[config.mk]
export PLATFORM = asap7
export DESIGN_NAME = ps2_rx_byte_flat
export DESIGN_NICKNAME = d
export VERILOG_FILES = /design/src/rtl/ps2_rx_byte_if.sv /design/src/rtl/ps2_rx_byte.sv /design/src/flat_wrapper.sv
export SDC_FILE = /design/constraint.sdc
export NUM_CORES = 1
export LEC_CHECK = 0
export ABC_AREA = 1
export BUFFER_PORTS_ARGS = -buffer_cell BUFx2_ASAP7_75t_R
export CAP_MARGIN = 20
export CORE_AREA = 1 1 11.6 11.8
export CORNER = BC
export CTS_BUF_LIST = BUFx8_ASAP7_75t_R
export CTS_CLUSTER_DIAMETER = 25
export DETAILED_ROUTE_END_ITERATION = 10
export DIE_AREA = 0 0 12.6 12.8
export GPL_TIMING_DRIVEN = 0
export PLACE_DENSITY_LB_ADDON = 0.12
export SLEW_MARGIN = 25
export SYNTH_ARGS = -nofsm -noshare
export SYNTH_HDL_FRONTEND = slang
export SYNTH_SLANG_ARGS = --single-unit
[constraint.sdc]
# times in ps, capacitances in fF
create_clock -name clk -period 180 [get_ports clk]
set_input_delay 9 -clock clk [delete_from_list [all_inputs] [get_ports clk]]
set_output_delay 9 -clock clk [all_outputs]
set_load 5 [all_outputs]
[src/rtl/ps2_rx_byte_if.sv]
`default_nettype none
// ============================================================================
// Module   : ps2_rx_byte_if
// Brief    : PS/2 line inputs and received-byte outputs of ps2_rx_byte.
// Revision : 1.0
// ============================================================================
interface ps2_rx_byte_if;
  logic       ps2c;
  logic       ps2d;
  logic       rx_en;
  logic       rx_done_tick;
  logic [7:0] dout;
  logic       parity_err;
  logic       frame_err;
  logic       rx_timeout;

  modport master (
    input  ps2c, ps2d, rx_en,
    output rx_done_tick, dout, parity_err, frame_err, rx_timeout
  );

  modport slave (
    output ps2c, ps2d, rx_en,
    input  rx_done_tick, dout, parity_err, frame_err, rx_timeout
  );
endinterface
`default_nettype wire

[src/rtl/ps2_rx_byte.sv]
`default_nettype none
// ============================================================================
// Module   : ps2_rx_byte
// Brief    : PS/2 device-to-host receiver: sync, glitch filter, 11-bit deserialiser.
// Revision : 1.0
// ============================================================================
module ps2_rx_byte #(
  parameter int FILTER_LEN  = 8,
  parameter int TIMEOUT_CYC = 200000
) (
  input  logic           clk,
  input  logic           reset,
  ps2_rx_byte_if.master  bus
);

  localparam int             WD_W    = $clog2(TIMEOUT_CYC);
  localparam logic [WD_W-1:0] WD_LAST = WD_W'(TIMEOUT_CYC - 1);

  typedef enum logic [1:0] {
    IDLE = 2'd0,
    DPS  = 2'd1,
    LOAD = 2'd2
  } state_t;

  logic                  ps2c_meta_q, ps2c_sync_q, ps2d_meta_q, ps2d_sync_q;
  logic [FILTER_LEN-1:0] filter_q, filter_d;
  logic                  fclk_q, fclk_d;
  logic                  fall_edge;
  state_t                state_q, state_d;
  logic [3:0]            n_q, n_d;
  // The start bit is shifted out the bottom; only data, parity and stop are kept.
  logic [10:1]           b_q, b_d, b_shift;
  logic [WD_W-1:0]       wdog_q, wdog_d;
  logic [7:0]            dout_q, dout_d;
  logic                  parity_err_q, parity_err_d;
  logic                  frame_err_q, frame_err_d;
  logic                  rx_timeout_q, rx_timeout_d;
  logic                  done_tick;

  always_ff @(posedge clk or negedge reset) begin
    if (!reset) begin
      ps2c_meta_q  <= 1'b1;
      ps2c_sync_q  <= 1'b1;
      ps2d_meta_q  <= 1'b1;
      ps2d_sync_q  <= 1'b1;
      filter_q     <= '1;
      fclk_q       <= 1'b1;
      state_q      <= IDLE;
      n_q          <= 4'd0;
      b_q          <= '0;
      wdog_q       <= '0;
      dout_q       <= 8'h00;
      parity_err_q <= 1'b0;
      frame_err_q  <= 1'b0;
      rx_timeout_q <= 1'b0;
    end else begin
      ps2c_meta_q  <= bus.ps2c;
      ps2c_sync_q  <= ps2c_meta_q;
      ps2d_meta_q  <= bus.ps2d;
      ps2d_sync_q  <= ps2d_meta_q;
      filter_q     <= filter_d;
      fclk_q       <= fclk_d;
      state_q      <= state_d;
      n_q          <= n_d;
      b_q          <= b_d;
      wdog_q       <= wdog_d;
      dout_q       <= dout_d;
      parity_err_q <= parity_err_d;
      frame_err_q  <= frame_err_d;
      rx_timeout_q <= rx_timeout_d;
    end
  end

  always_comb begin
    filter_d     = {ps2c_sync_q, filter_q[FILTER_LEN-1:1]};
    fclk_d       = fclk_q;
    state_d      = state_q;
    n_d          = n_q;
    b_d          = b_q;
    wdog_d       = '0;
    dout_d       = dout_q;
    parity_err_d = parity_err_q;
    frame_err_d  = frame_err_q;
    rx_timeout_d = 1'b0;
    done_tick    = 1'b0;

    if (&filter_q) begin
      fclk_d = 1'b1;
    end else if (~|filter_q) begin
      fclk_d = 1'b0;
    end
    fall_edge = fclk_q & ~fclk_d;
    b_shift   = {ps2d_sync_q, b_q[10:2]};

    case (state_q)
      IDLE: begin
        if (fall_edge && bus.rx_en && !ps2d_sync_q) begin
          b_d     = b_shift;
          n_d     = 4'd9;
          state_d = DPS;
        end
      end
      DPS: begin
        if (fall_edge) begin
          b_d = b_shift;
          if (n_q == 4'd0) begin
            // Result is captured at the stop edge so it is already valid during the LOAD tick.
            state_d      = LOAD;
            dout_d       = b_shift[8:1];
            parity_err_d = ~(^b_shift[9:1]);
            frame_err_d  = ~b_shift[10];
          end else begin
            n_d = n_q - 4'd1;
          end
        end else if (wdog_q == WD_LAST) begin
          state_d      = IDLE;
          rx_timeout_d = 1'b1;
        end else begin
          wdog_d = wdog_q + WD_W'(1);
        end
      end
      LOAD: begin
        done_tick = 1'b1;
        state_d   = IDLE;
      end
      default: begin
        state_d = IDLE;
      end
    endcase
  end

  assign bus.rx_done_tick = done_tick;
  assign bus.dout         = dout_q;
  assign bus.parity_err   = parity_err_q;
  assign bus.frame_err    = frame_err_q;
  assign bus.rx_timeout   = rx_timeout_q;

endmodule
`default_nettype wire
[src/flat_wrapper.sv]
// flat-port wrapper written by rule: the top's interface ports become plain ports
module ps2_rx_byte_flat 
#(
  parameter int FILTER_LEN  = 8,
  parameter int TIMEOUT_CYC = 200000
)
  (clk, reset, bus_ps2c, bus_ps2d, bus_rx_en, bus_rx_done_tick, bus_dout, bus_parity_err, bus_frame_err, bus_rx_timeout);
  ps2_rx_byte_if bus_i ();
  input  logic clk;
  input  logic reset;
  input wire logic [$bits(bus_i.ps2c)-1:0] bus_ps2c;
  input wire logic [$bits(bus_i.ps2d)-1:0] bus_ps2d;
  input wire logic [$bits(bus_i.rx_en)-1:0] bus_rx_en;
  output wire logic [$bits(bus_i.rx_done_tick)-1:0] bus_rx_done_tick;
  output wire logic [$bits(bus_i.dout)-1:0] bus_dout;
  output wire logic [$bits(bus_i.parity_err)-1:0] bus_parity_err;
  output wire logic [$bits(bus_i.frame_err)-1:0] bus_frame_err;
  output wire logic [$bits(bus_i.rx_timeout)-1:0] bus_rx_timeout;
  assign bus_i.ps2c = bus_ps2c;
  assign bus_i.ps2d = bus_ps2d;
  assign bus_i.rx_en = bus_rx_en;
  assign bus_rx_done_tick = bus_i.rx_done_tick;
  assign bus_dout = bus_i.dout;
  assign bus_parity_err = bus_i.parity_err;
  assign bus_frame_err = bus_i.frame_err;
  assign bus_rx_timeout = bus_i.rx_timeout;
  ps2_rx_byte #(.FILTER_LEN(FILTER_LEN), .TIMEOUT_CYC(TIMEOUT_CYC)) u_core (.clk(clk), .reset(reset), .bus(bus_i));
endmodule
[Word-level counts from Yosys, hierarchy flattened]
Cells that the tools add are included.
Cells by class
  reduce and logical (&&, ||, !) cells: 13
  $add $sub $neg: 2
  bitwise gates (word level): 4
  eq/ne operators: 8
  muxes and demuxes: 21
Operator list (count)
  $mux 18: 3
  $mux 10: 2
  $pmux 10 s2: 1
  $add 18x1->18 const B: 1
  $eq 18x18->1 const B: 1
  $mux 4: 3
  $reduce_and 3->1: 3
  $reduce_xor 9->1: 1
  $mux 2: 4
  $pmux 4 s2: 1
  $reduce_and 8->1: 1
  $reduce_or 8->1: 1
  $mux 1: 6
  $logic_not 4->1: 1
  $ne 2x1->1 const B: 2
  $pmux 2 s2: 1
  $reduce_and 4->1: 1
  $sub 4x1->4 const B: 1
  $ne 3x1->1 const B: 1
  $ne 3x3->1 const B: 1
  $not 1->1: 3
  $eq 2x1->1 const B: 1
  $eq 2x2->1 const B: 1
  $logic_and 1x1->1: 2
  other kinds (5): 5
Storage, ports and cells
  input port bits: 5
  logic and storage cells: 62
  register bits after elaboration: 58
  output and inout port bits: 12

[Longest topological paths before layout]
Gate-level depths: netlist of run 1.
  word-level depth: 9
  gate-level depth with buffers: 10
  depth with buffers taken out: 9

[Worst setup path before layout of run 1]
Ideal clock, no wire load.
  path type: reg-to-reg
  from: register u_core.filter_q[3]
  to: register u_core.wdog_q[12]
  data required time: 165.2 ps
  arrival: 178.2 ps
  cell stages (with the launch flop): 10
  period minus slack after synthesis: 193.1 ps
  setup slack: -13.1 ps
  library setup time: 14.8 ps
  path buffers: 2
  cells stage by stage: DFFASRHQNx1 > NAND2x2 > NOR2x1 > NAND2x2 > NOR3x2 > NOR2x2 > BUFx6f > NAND2x2 > BUFx12f > NOR2x2
On the way
  longest elaborated chain between the ends: 7
  elaborated cells between the ends (all ways): 8
  those cells by class: mux: 4; bitwise: 2; reduce/logical: 2
RTL lines
  from (decl): RTL line ps2_rx_byte.sv:26  | logic [FILTER_LEN-1:0] filter_q, filter_d;
  from (signal assigned): RTL line ps2_rx_byte.sv:61  | filter_q <= filter_d;
  $reduce_or 8->1: RTL line ps2_rx_byte.sv:89  | end else if (~|filter_q) begin
  $mux 1: RTL line ps2_rx_byte.sv:89
  $mux 1 *: RTL line ps2_rx_byte.sv:87  | if (&filter_q) begin
  $not 1->1 *: RTL line ps2_rx_byte.sv:92  | fall_edge = fclk_q & ~fclk_d;
  $and 1x1->1 *: RTL line ps2_rx_byte.sv:92
  $mux 18 *: RTL line ps2_rx_byte.sv:104  | if (fall_edge) begin
  $mux 18 *: RTL line ps2_rx_byte.sv:95  | case (state_q)
  named net u_core.wdog_d[12]: RTL line ps2_rx_byte.sv:33  | logic [WD_W-1:0] wdog_q, wdog_d;
  to (signal assigned): RTL line ps2_rx_byte.sv:66  | wdog_q <= wdog_d;
  to (decl): RTL line ps2_rx_byte.sv:33
Mark *: on every way through the listed nets, which the timed path passes. The rest lies on a longest branch.
A chain may end at the register's enable or synchronous reset.

[Final worst setup path of run 1]
  from: register u_core.filter_q[3]
  to: register u_core.wdog_q[2]
Same word-level chain as after synthesis.

==> flow_summary.json, run 1 <==
{
  "h-tree-depth": 3,
  "finClkSkew_ps": 2.35,
  "period_minus_slack_ps": 198,
  "yosys.area.top_type": "DFFASRHQNx1",
  "drtIter0Drc": 54,
  "syn_area_per_cell_um2": 0.157,
  "boundaryPins": 17,
  "drv_cap": 0,
  "synthFlopType": "DFFASRHQNx1",
  "path_max_fanout": 5,
  "fp.dieArea_um2": 161,
  "cts.sinks": 57,
  "fin_hold_ws_ps": 3.82,
  "core_um2": 111,
  "tightestPinTransition_ps": 200,
  "cts.clk_slew.worst_paths_ps": 11,
  "hp-class": "input pin to flop",
  "grt_pass1_vias": 2507,
  "finalCritPeriodShare": 1.10,
  "failed_checks": "setup timing",
  "cp.arrival_ps": 223,
  "wl_m2_um": 279,
  "drc_errors": 0,
  "p_per_area_nw_per_um2": 21300,
  "utilization": 0.505,
  "cp_slowest_cell": "DFFASRHQNx1",
  "clockBufferDepth": 2,
  "port_buffers": 16,
  "postSynthRegisterBits": 57,
  "firstDrtPassIters": 2,
  "numCtsBuffers": 9,
  "synth_cell_type_count": 27,
  "critPathLaunchType": "flop",
  "synthCells": 281,
  "path_cells": "NAND2x2 -> NOR2x1 -> NAND2x2 -> NOR3x2 -> NOR2x2 -> BUFx6f -> NAND2x2 -> BUFx6f -> NOR2x2",
  "yosys_warnings": 1,
  "p_leak_uw": 0.0314,
  "cp_top_family": "simple AND/OR/NAND/NOR gates",
  "vias": 2581,
  "peakVddDrop_mv": 7.28,
  "grt_pass1_wl_um": 1170,
  "crit_path_start": "u_core.filter_q[3]",
  "areaGrowthSynthToFinish_pct": 27.2,
  "antenna_left": 0,
  "m3WireLength_um": 338,
  "clk_latency_ps": 40,
  "synth-seq-area-share": 0.491,
  "fin_ws_ps": -17.6,
  "hold_viol": 0,
  "grt_max_degree": 58,
  "final_nets": 402,
  "yosys-top-cells-area": "DFFASRHQNx1 (49%), XOR2x2 (5.5%), NOR2x1 (5.4%), NOR2x2 (5.3%), INVx1 (5.1%)",
  "slew_violations": 0,
  "die_y_um": 12.8,
  "rows": 39,
  "tritoncts": "built",
  "fmax_mhz": 5060,
  "path_buf_inv": 2,
  "track_usage": 0.0564,
  "worstHoldStart": "bus_ps2d",
  "antenna_cells": 0,
  "worstReg2RegStart": "u_core.filter_q[3]",
  "place_congestion": 0.535,
  "synth.top_cell.area_share": 0.491,
  "wl_per_cell_um": 1.39,
  "critPathRequiredTime_ps": 205,
  "fin_cells": 479,
  "holdPathStages": 4,
  "outcome": "finished with violations",
  "worst-setup-path-type": "flop to flop",
  "die_w_um": 12.6,
  "overflow": 0,
  "hpwl_um": 435,
  "syn-cell-area_um2": 44.0,
  "cts_root_buf": "BUFx8",
  "initial_utilization": 0.397,
  "via_per_inst": 5.39,
  "path_depth": 9,
  "reg2reg_depth": 9,
  "crit_top_cell": "NAND2x2",
  "rsz0062_at_grt": "true",
  "slew_headroom": 0.375,
  "crit_path_end_kind": "flop",
  "setup_violations": 43,
  "m4WireLength_um": 30,
  "dp_cells": 431,
  "slowest_delay_ps": 52,
  "drive_gt1_frac": 0.334,
  "wl_um": 667,
  "final_cell_mix": "DFFASRHQNx1 (57), TIEHIx1 (57), INVx1 (50), NOR2x1 (26), BUFx2 (22)",
  "async_flop_share": 1.00
}
-- cell usage after synthesis, types with 2 or more instances --
cell / count
INVx2: 3
BUFx12f: 2
NAND2x1: 23
AO21x1: 15
AND3x2: 2
OR4x1: 2
XNOR2x2: 5
DFFASRHQNx1: 57
AND3x1: 7
NOR2x2: 16
NAND3x2: 2
OA21x2: 3
NAND2x2: 6
INVx1: 51
OAI21x1: 14
XOR2x2: 15
NOR2x1: 27
NAND3x1: 7
BUFx6f: 3
AOI21x1: 5
AND2x2: 5
AND4x1: 6
-- metrics by stage --
step	cell area (µm²)	total power [µW]	setup WS (ps)	TNS, ps
floorplan	46.5	629	-9.44	-145
global placement	50.0	653	-23.5	-484
detailed placement	50.0	655	-23.9	-498
CTS	55.1	1200	-18.8	-547
global route	56.0	1230	-26.0	-891
finish	56.0	1190	-17.6	-548
-- where the power goes --
group | switching (µW) | internal, µW | total (µW)
sequential | 45.1 | 382 | 427
clock | 184 | 328 | 512
combinational | 118 | 137 | 255
total | 347 | 848 | 1190
-- cell type report --
type | count | area (µm²)
Buffer | 6 | 1.11
Clock buffer | 13 | 2.27
Clock inverter | 2 | 0.131
Fill cell | 612 | 54.9
Inverter | 55 | 2.51
Multi-Input combinational cell | 162 | 19.2
Sequential cell | 57 | 21.6
Tap cell | 78 | 2.27
Tie cell | 57 | 2.49
Timing Repair Buffer | 49 | 4.43
-- worst paths after layout --
path                                 endpoint  slack, ps
max in group asynchronous  u_core.filter_q[6]         91
min in group asynchronous   u_core.wdog_q[14]         11
setup / recovery             u_core.wdog_q[2]        -18
hold / removal             u_core.ps2d_meta_q          4
setup reg to reg             u_core.wdog_q[2]        -18
hold reg to reg            u_core.ps2d_sync_q         31
-- worst min-delay path, stage by stage --
cell	delay, ps
BUFx2	10
BUFx2	12
BUFx2	12
BUFx2	12
-- state kept, by name, summed over array words and instances, names as in the netlist --
register               cells
u_core.b_q                 9
u_core.bus.dout            8
u_core.bus.frame_err       1
u_core.bus.parity_err      1
u_core.bus.rx_timeout      1
u_core.fclk_q              1
u_core.filter_q            8
u_core.n_q                 4
u_core.ps2c_meta_q         1
u_core.ps2c_sync_q         1
u_core.ps2d_meta_q         1
u_core.ps2d_sync_q         1
u_core.state_q             2
u_core.wdog_q             18
-- kinds of logic (layout without fill, tap and decap cells) --
family                    after synthesis  in the layout  synth area share
other                                   1             57          0.000993
DFF                                    57             57             0.491
xor gates and xnor gates               20             20            0.0728
buffers and inverters                  61            125            0.0798
AOI/OAI and AO/OA                      38             38            0.0911
and+or+nand+nor                       104            104             0.265
-- what timing repair did --
action / CTS / global route
hold buffers: 6 / 0
endpoints found under the setup margin: 42 / 43
endpoints found under the hold margin: 2 / 0
gates cloned: 2 / 2
gates resized for setup: 5 / 9
setup buffers: 20 / 3
pin swaps: 13 / 5
-- per-layer routing --
| metal | share of wire | global-route usage | vias up |
|---|---|---|---|
| M1 | - | - | 1029 |
| M7 | 0 | 0 | - |
| M6 | 0 | 0 | 0 |
| M4 | 0.045 | 0.0175 | 24 |
| M3 | 0.51 | 0.111 | 54 |
| M2 | 0.42 | 0.126 | 1474 |
| M5 | 0.028 | 0.0229 | 0 |
Power figures use the tool's default switching activity.
==> run 2: changes to the inputs <==
Settings changed: CORE_AREA 1 1 11.6 11.8 to 2 2 14.7 11.1, CTS_BUF_LIST BUFx8_ASAP7_75t_R to not set, DIE_AREA 0 0 12.6 12.8 to 0 0 16.7 13.1.
==> flow_summary.json, run 2 (synthesis gave the netlist of run 1 again) <==
{
  "finClkSkew_ps": 2.93,
  "p_per_area_nw_per_um2": 19800,
  "worst-setup-path-type": "flop to flop",
  "tightestPinTransition_ps": 210,
  "antenna_left": 0,
  "slew_violations": 0,
  "tritoncts": "built",
  "port_buffers": 16,
  "firstDrtPassIters": 3,
  "grt_use_m4": 0.0177,
  "finalCritPeriodShare": 1.11,
  "die_w_um": 16.7,
  "setup_violations": 43,
  "rows": 33,
  "period_minus_slack_ps": 201,
  "wl_per_cell_um": 1.51,
  "boundaryPins": 17,
  "h-tree-depth": 3,
  "grt_util_m2": 0.103,
  "cts.sinks": 57,
  "grt_pass1_vias": 2437,
  "clk_latency_ps": 46,
  "swShare": 0.322,
  "pwr-share-comb": 0.237,
  "die_y_um": 13.1,
  "wl_um": 706,
  "cp.arrival_ps": 232,
  "grt_pass1_wl_um": 1190,
  "rrSetupSlack_ps": -21,
  "hold_viol": 0,
  "drtIter0Drc": 97,
  "track_usage": 0.0427,
  "fillerInstances": 610,
  "p_total_uw": 1090,
  "final_cell_mix": "DFFASRHQNx1 (57), TIEHIx1 (57), INVx1 (50), NOR2x1 (27), BUFx2 (26)",
  "p_leak_uw": 0.0313,
  "rsz0062_at_grt": "true",
  "cts.clk_slew.worst_paths_ps": 16,
  "antenna_cells": 0,
  "slew_headroom": 0.344,
  "fmax_mhz": 4990,
  "hpwl_um": 470,
  "power.switching_uw": 353,
  "critPathRequiredTime_ps": 212,
  "largest_register_ffs": 18,
  "final_nets": 402,
  "path_max_fanout": 5,
  "failed_checks": "setup timing",
  "m3_usage": 0.0751,
  "areaGrowthSynthToFinish_pct": 25.8,
  "max_flop_register": "u_core.wdog_q",
  "seqPwrFrac": 0.388,
  "pwr-share-clk": 0.375,
  "initial_utilization": 0.391,
  "grt_max_degree": 58,
  "grt.busiest_layer": "M2",
  "outcome": "finished with violations",
  "core_um2": 113,
  "place_congestion": 0.518,
  "internal-power_uw": 742,
  "drive_gt1_frac": 0.341,
  "utilization": 0.492,
  "vias": 2598,
  "crit_path_end_kind": "flop",
  "cts_root_buf": "BUFx4",
  "setup_tns_ps": -632,
  "fp.dieArea_um2": 219,
  "clockBufferDepth": 2,
  "overflow": 0,
  "peakVddDrop_mv": 7.46,
  "numCtsBuffers": 9,
  "hp-class": "input pin to async pin",
  "largestRegisters": "u_core.wdog_q x18, u_core.b_q x9",
  "via_per_inst": 5.55,
  "critPathLaunchType": "flop",
  "fin_ws_ps": -20.5,
  "drc_errors": 0,
  "drv_cap": 0
}
==> run 2: critical path: stages, from the launching register on <==
cell         delay [ps]
DFFASRHQNx1          54
NAND2x2              14
NOR2x1               12
NAND2x2              16
NOR3x2               17
NOR2x2               14
BUFx6f               16
NAND2x2              10
BUFx6f               21
NOR2x2                7
==> run 2: stage by stage <==
step | worst slack [ps] | hold WS (ps) | instance area (µm²) | instances
after floorplan | -9.44 | -16.8 | 46.5 | 337
after global placement | -22.7 | 10.2 | 49.6 | 419
after detailed placement | -24.1 | 10.3 | 49.6 | 419
after CTS | -21.2 | 5.28 | 55.0 | 466
after global routing | -27.4 | 5.01 | 55.4 | 468
final | -20.5 | 0.494 | 55.4 | 468
==> run 2: worst paths after layout <==
kind                                       to                from  cells past startpoint
max in group asynchronous  u_core.ps2d_meta_q               reset                      1
max reg2reg                  u_core.wdog_q[2]  u_core.filter_q[3]                      9
min in group clk            u_core.state_q[0]           bus_rx_en                      5
max                          u_core.wdog_q[2]  u_core.filter_q[3]                      9
min reg2reg                u_core.filter_q[7]  u_core.ps2c_sync_q                      1
min                        u_core.bus.dout[0]               reset                      1
==> run 2: metal layers <==
layer	routed length (µm)	vias to the layer above	part of all wire
M6	0	0	0
M2	333	1479	0.47
M5	23	0	0.033
M4	32	25	0.045
M7	0	-	0
M1	-	1029	-
M3	316	65	0.45
==> run 2: area by class of cell <==
class,count,area [µm²],share of cell area
buffer,6,1.11,0.0200
clock buffer,13,1.57,0.0284
clock inverter,3,0.262,0.00474
inverter,55,2.51,0.0453
multi-input combinational,162,19.3,0.349
sequential,57,21.6,0.390
tap,66,1.92,0.0347
tie,57,2.49,0.0450
timing repair buffer,49,4.56,0.0824
==> run 2: what timing repair did <==
action,CTS,global route
hold buffers,9,0
endpoints found under the hold margin,3,0
setup buffers,19,2
setup endpoints to repair,42,43
gates cloned,3,0
pin swaps,19,14
gates resized for setup,14,5
==> run 2: power by group through the flow <==
stage | Clock, µW | Sequential, µW | Combinational (µW)
global route | 437 | 427 | 271
finish | 411 | 425 | 259
floorplan | 0 | 431 | 199
global placement | 0 | 435 | 219
detailed placement | 0 | 435 | 221
CTS | 418 | 425 | 251
==> run 3: changes to the inputs <==
Settings changed: CORE_AREA 2 2 14.7 11.1 to 1 1 13.7 10.1, DIE_AREA 0 0 16.7 13.1 to 0 0 14.7 11.1, RECOVER_POWER set to 25.
==> flow_summary.json, run 3 (synthesis gave the netlist of run 1 again) <==
{
  "drtIter0Drc": 60,
  "finalCritPeriodShare": 1.11,
  "p_total_uw": 1160,
  "clk_latency_ps": 46,
  "drc_errors": 0,
  "hp-class": "input pin to async pin",
  "grt_pass1_wl_um": 1060,
  "die_w_um": 14.7,
  "fin_ws_ps": -19.3,
  "port_buffers": 16,
  "wl_m2_um": 281,
  "tightestPinTransition_ps": 202,
  "dp_slack_ps": -24.3,
  "hpwl_um": 423,
  "vias": 2580,
  "rrSetupSlack_ps": -19,
  "h-tree-depth": 3,
  "utilization": 0.498,
  "cts.clk_slew.worst_paths_ps": 15,
  "hold_viol": 0,
  "track_usage": 0.0519,
  "largestRegisters": "u_core.wdog_q x18, u_core.b_q x9",
  "overflow": 0,
  "worst-setup-path-type": "flop to flop",
  "initial_utilization": 0.391,
  "final_cell_mix": "DFFASRHQNx1 (57), TIEHIx1 (57), INVx1 (50), NOR2x1 (25), BUFx2 (24)",
  "crit_path_end_kind": "flop",
  "core_um2": 113,
  "crit_top_cell": "NAND2x2",
  "path_cells": "NAND2x2 -> NOR2x1 -> NAND2x2 -> NOR3x2 -> BUFx3 -> NAND2x2 -> BUFx6f -> AND2x4 -> AO21x1",
  "final_nets": 406,
  "wl_um": 646,
  "slowest_delay_ps": 53,
  "areaGrowthSynthToFinish_pct": 27.3,
  "path_max_fanout": 5,
  "antenna_left": 0,
  "grt_pass1_vias": 2346,
  "rsz0062_at_grt": "true",
  "critPathLaunchType": "flop",
  "cts.sinks": 57,
  "place_congestion": 0.517,
  "fmax_mhz": 5020,
  "failed_checks": "setup timing",
  "p_leak_uw": 0.0322,
  "firstDrtPassIters": 2,
  "clockBufferDepth": 2,
  "antenna_cells": 0,
  "cts_root_buf": "BUFx4",
  "die_y_um": 11.1,
  "outcome": "finished with violations",
  "cp.arrival_ps": 232,
  "peakVddDrop_mv": 7.31,
  "grt_max_degree": 58,
  "via_per_inst": 5.47,
  "m4WireLength_um": 42,
  "max_flop_register": "u_core.wdog_q",
  "rows": 33,
  "p_per_area_nw_per_um2": 20700,
  "fp.dieArea_um2": 163,
  "m3WireLength_um": 305,
  "numCtsBuffers": 9,
  "largest_register_ffs": 18,
  "wl_per_cell_um": 1.37,
  "tritoncts": "built",
  "cp_slowest_cell": "DFFASRHQNx1",
  "drv_cap": 0,
  "boundaryPins": 17,
  "slew_violations": 0,
  "drive_gt1_frac": 0.350,
  "setup_violations": 43,
  "critPathRequiredTime_ps": 213,
  "period_minus_slack_ps": 199,
  "slew_headroom": 0.369,
  "finClkSkew_ps": 2.65
}
[run 3: cell types whose count changed in the layout (fill, tap and decap cells not counted), moves of 2 or more]
cell	before	now
NOR2x2	16	18
INVx3	2	4
BUFx12	1	4
INVx4	3	1
NOR2x1	27	25
BUFx3	15	21
BUFx2	26	24
[run 3: power by group]
group	total (µW)	leakage (µW)	switching [µW]	internal, µW
combinational	253	0.0241	118	135
clock	485	0.00186	187	298
sequential	425	0.00617	44.3	380
[run 3: timing repair]
item                       in CTS  in global routing
setup endpoints to repair      43                 44
setup buffers                  14                 10
hold buffers                    8                  0
cloned                          2                  3
pin swaps                      19                 15
gates resized for setup        10                 14
hold endpoints to repair        2                  0
[run 3: area by class of cell]
class	count	area, µm²
tie cells	57	2.49
flip-flops and latches	57	21.6
well taps	66	1.92
repair buffers	53	4.75
plain buffers	6	1.11
clock inverters	2	0.160
multi-input cells	162	19.5
clock buffers	14	2.03
fillers	606	56.5
inverters	55	2.52
[run 3: worst max-delay path, delay by kind of cell (launching register included)]
family	cells	cell delay (ps)
flip-flops	1	53
AND/OR/NAND/NOR	6	84
buffers and inverters	2	36
AO/OA/AOI/OAI	1	10
[run 3: final timing paths]
kind,from,endpoint,cells after the start
worst max-delay path,u_core.filter_q[3],u_core.bus.parity_err,9
worst min-delay path,reset,u_core.wdog_q[14],1
worst max register to register,u_core.filter_q[3],u_core.bus.parity_err,9
worst min register to register,u_core.ps2c_sync_q,u_core.filter_q[7],1
max in group asynchronous,reset,u_core.filter_q[3],1
min in group clk,bus_ps2d,u_core.ps2d_meta_q,5
[run 3: metrics by stage]
step	hold slack (ps)	area (µm²)	TNS, ps	cells
floorplan	-16.8	46.5	-145	337
detailed placement	10.1	49.6	-506	419
finish	4.02	56.1	-600	472
CTS	2.58	54.3	-675	459
global route	6.93	56.1	-913	472
global placement	10.1	49.6	-528	419
[run 3: routing by layer]
layer / GRT usage / part of all wire / up-vias
M7: 0 / 0 / -
M6: 0 / 0 / 0
M5: 0.0183 / 0.026 / 0
M4: 0.0229 / 0.065 / 18
M3: 0.0976 / 0.47 / 66
M2: 0.117 / 0.43 / 1459
M1: - / - / 1037
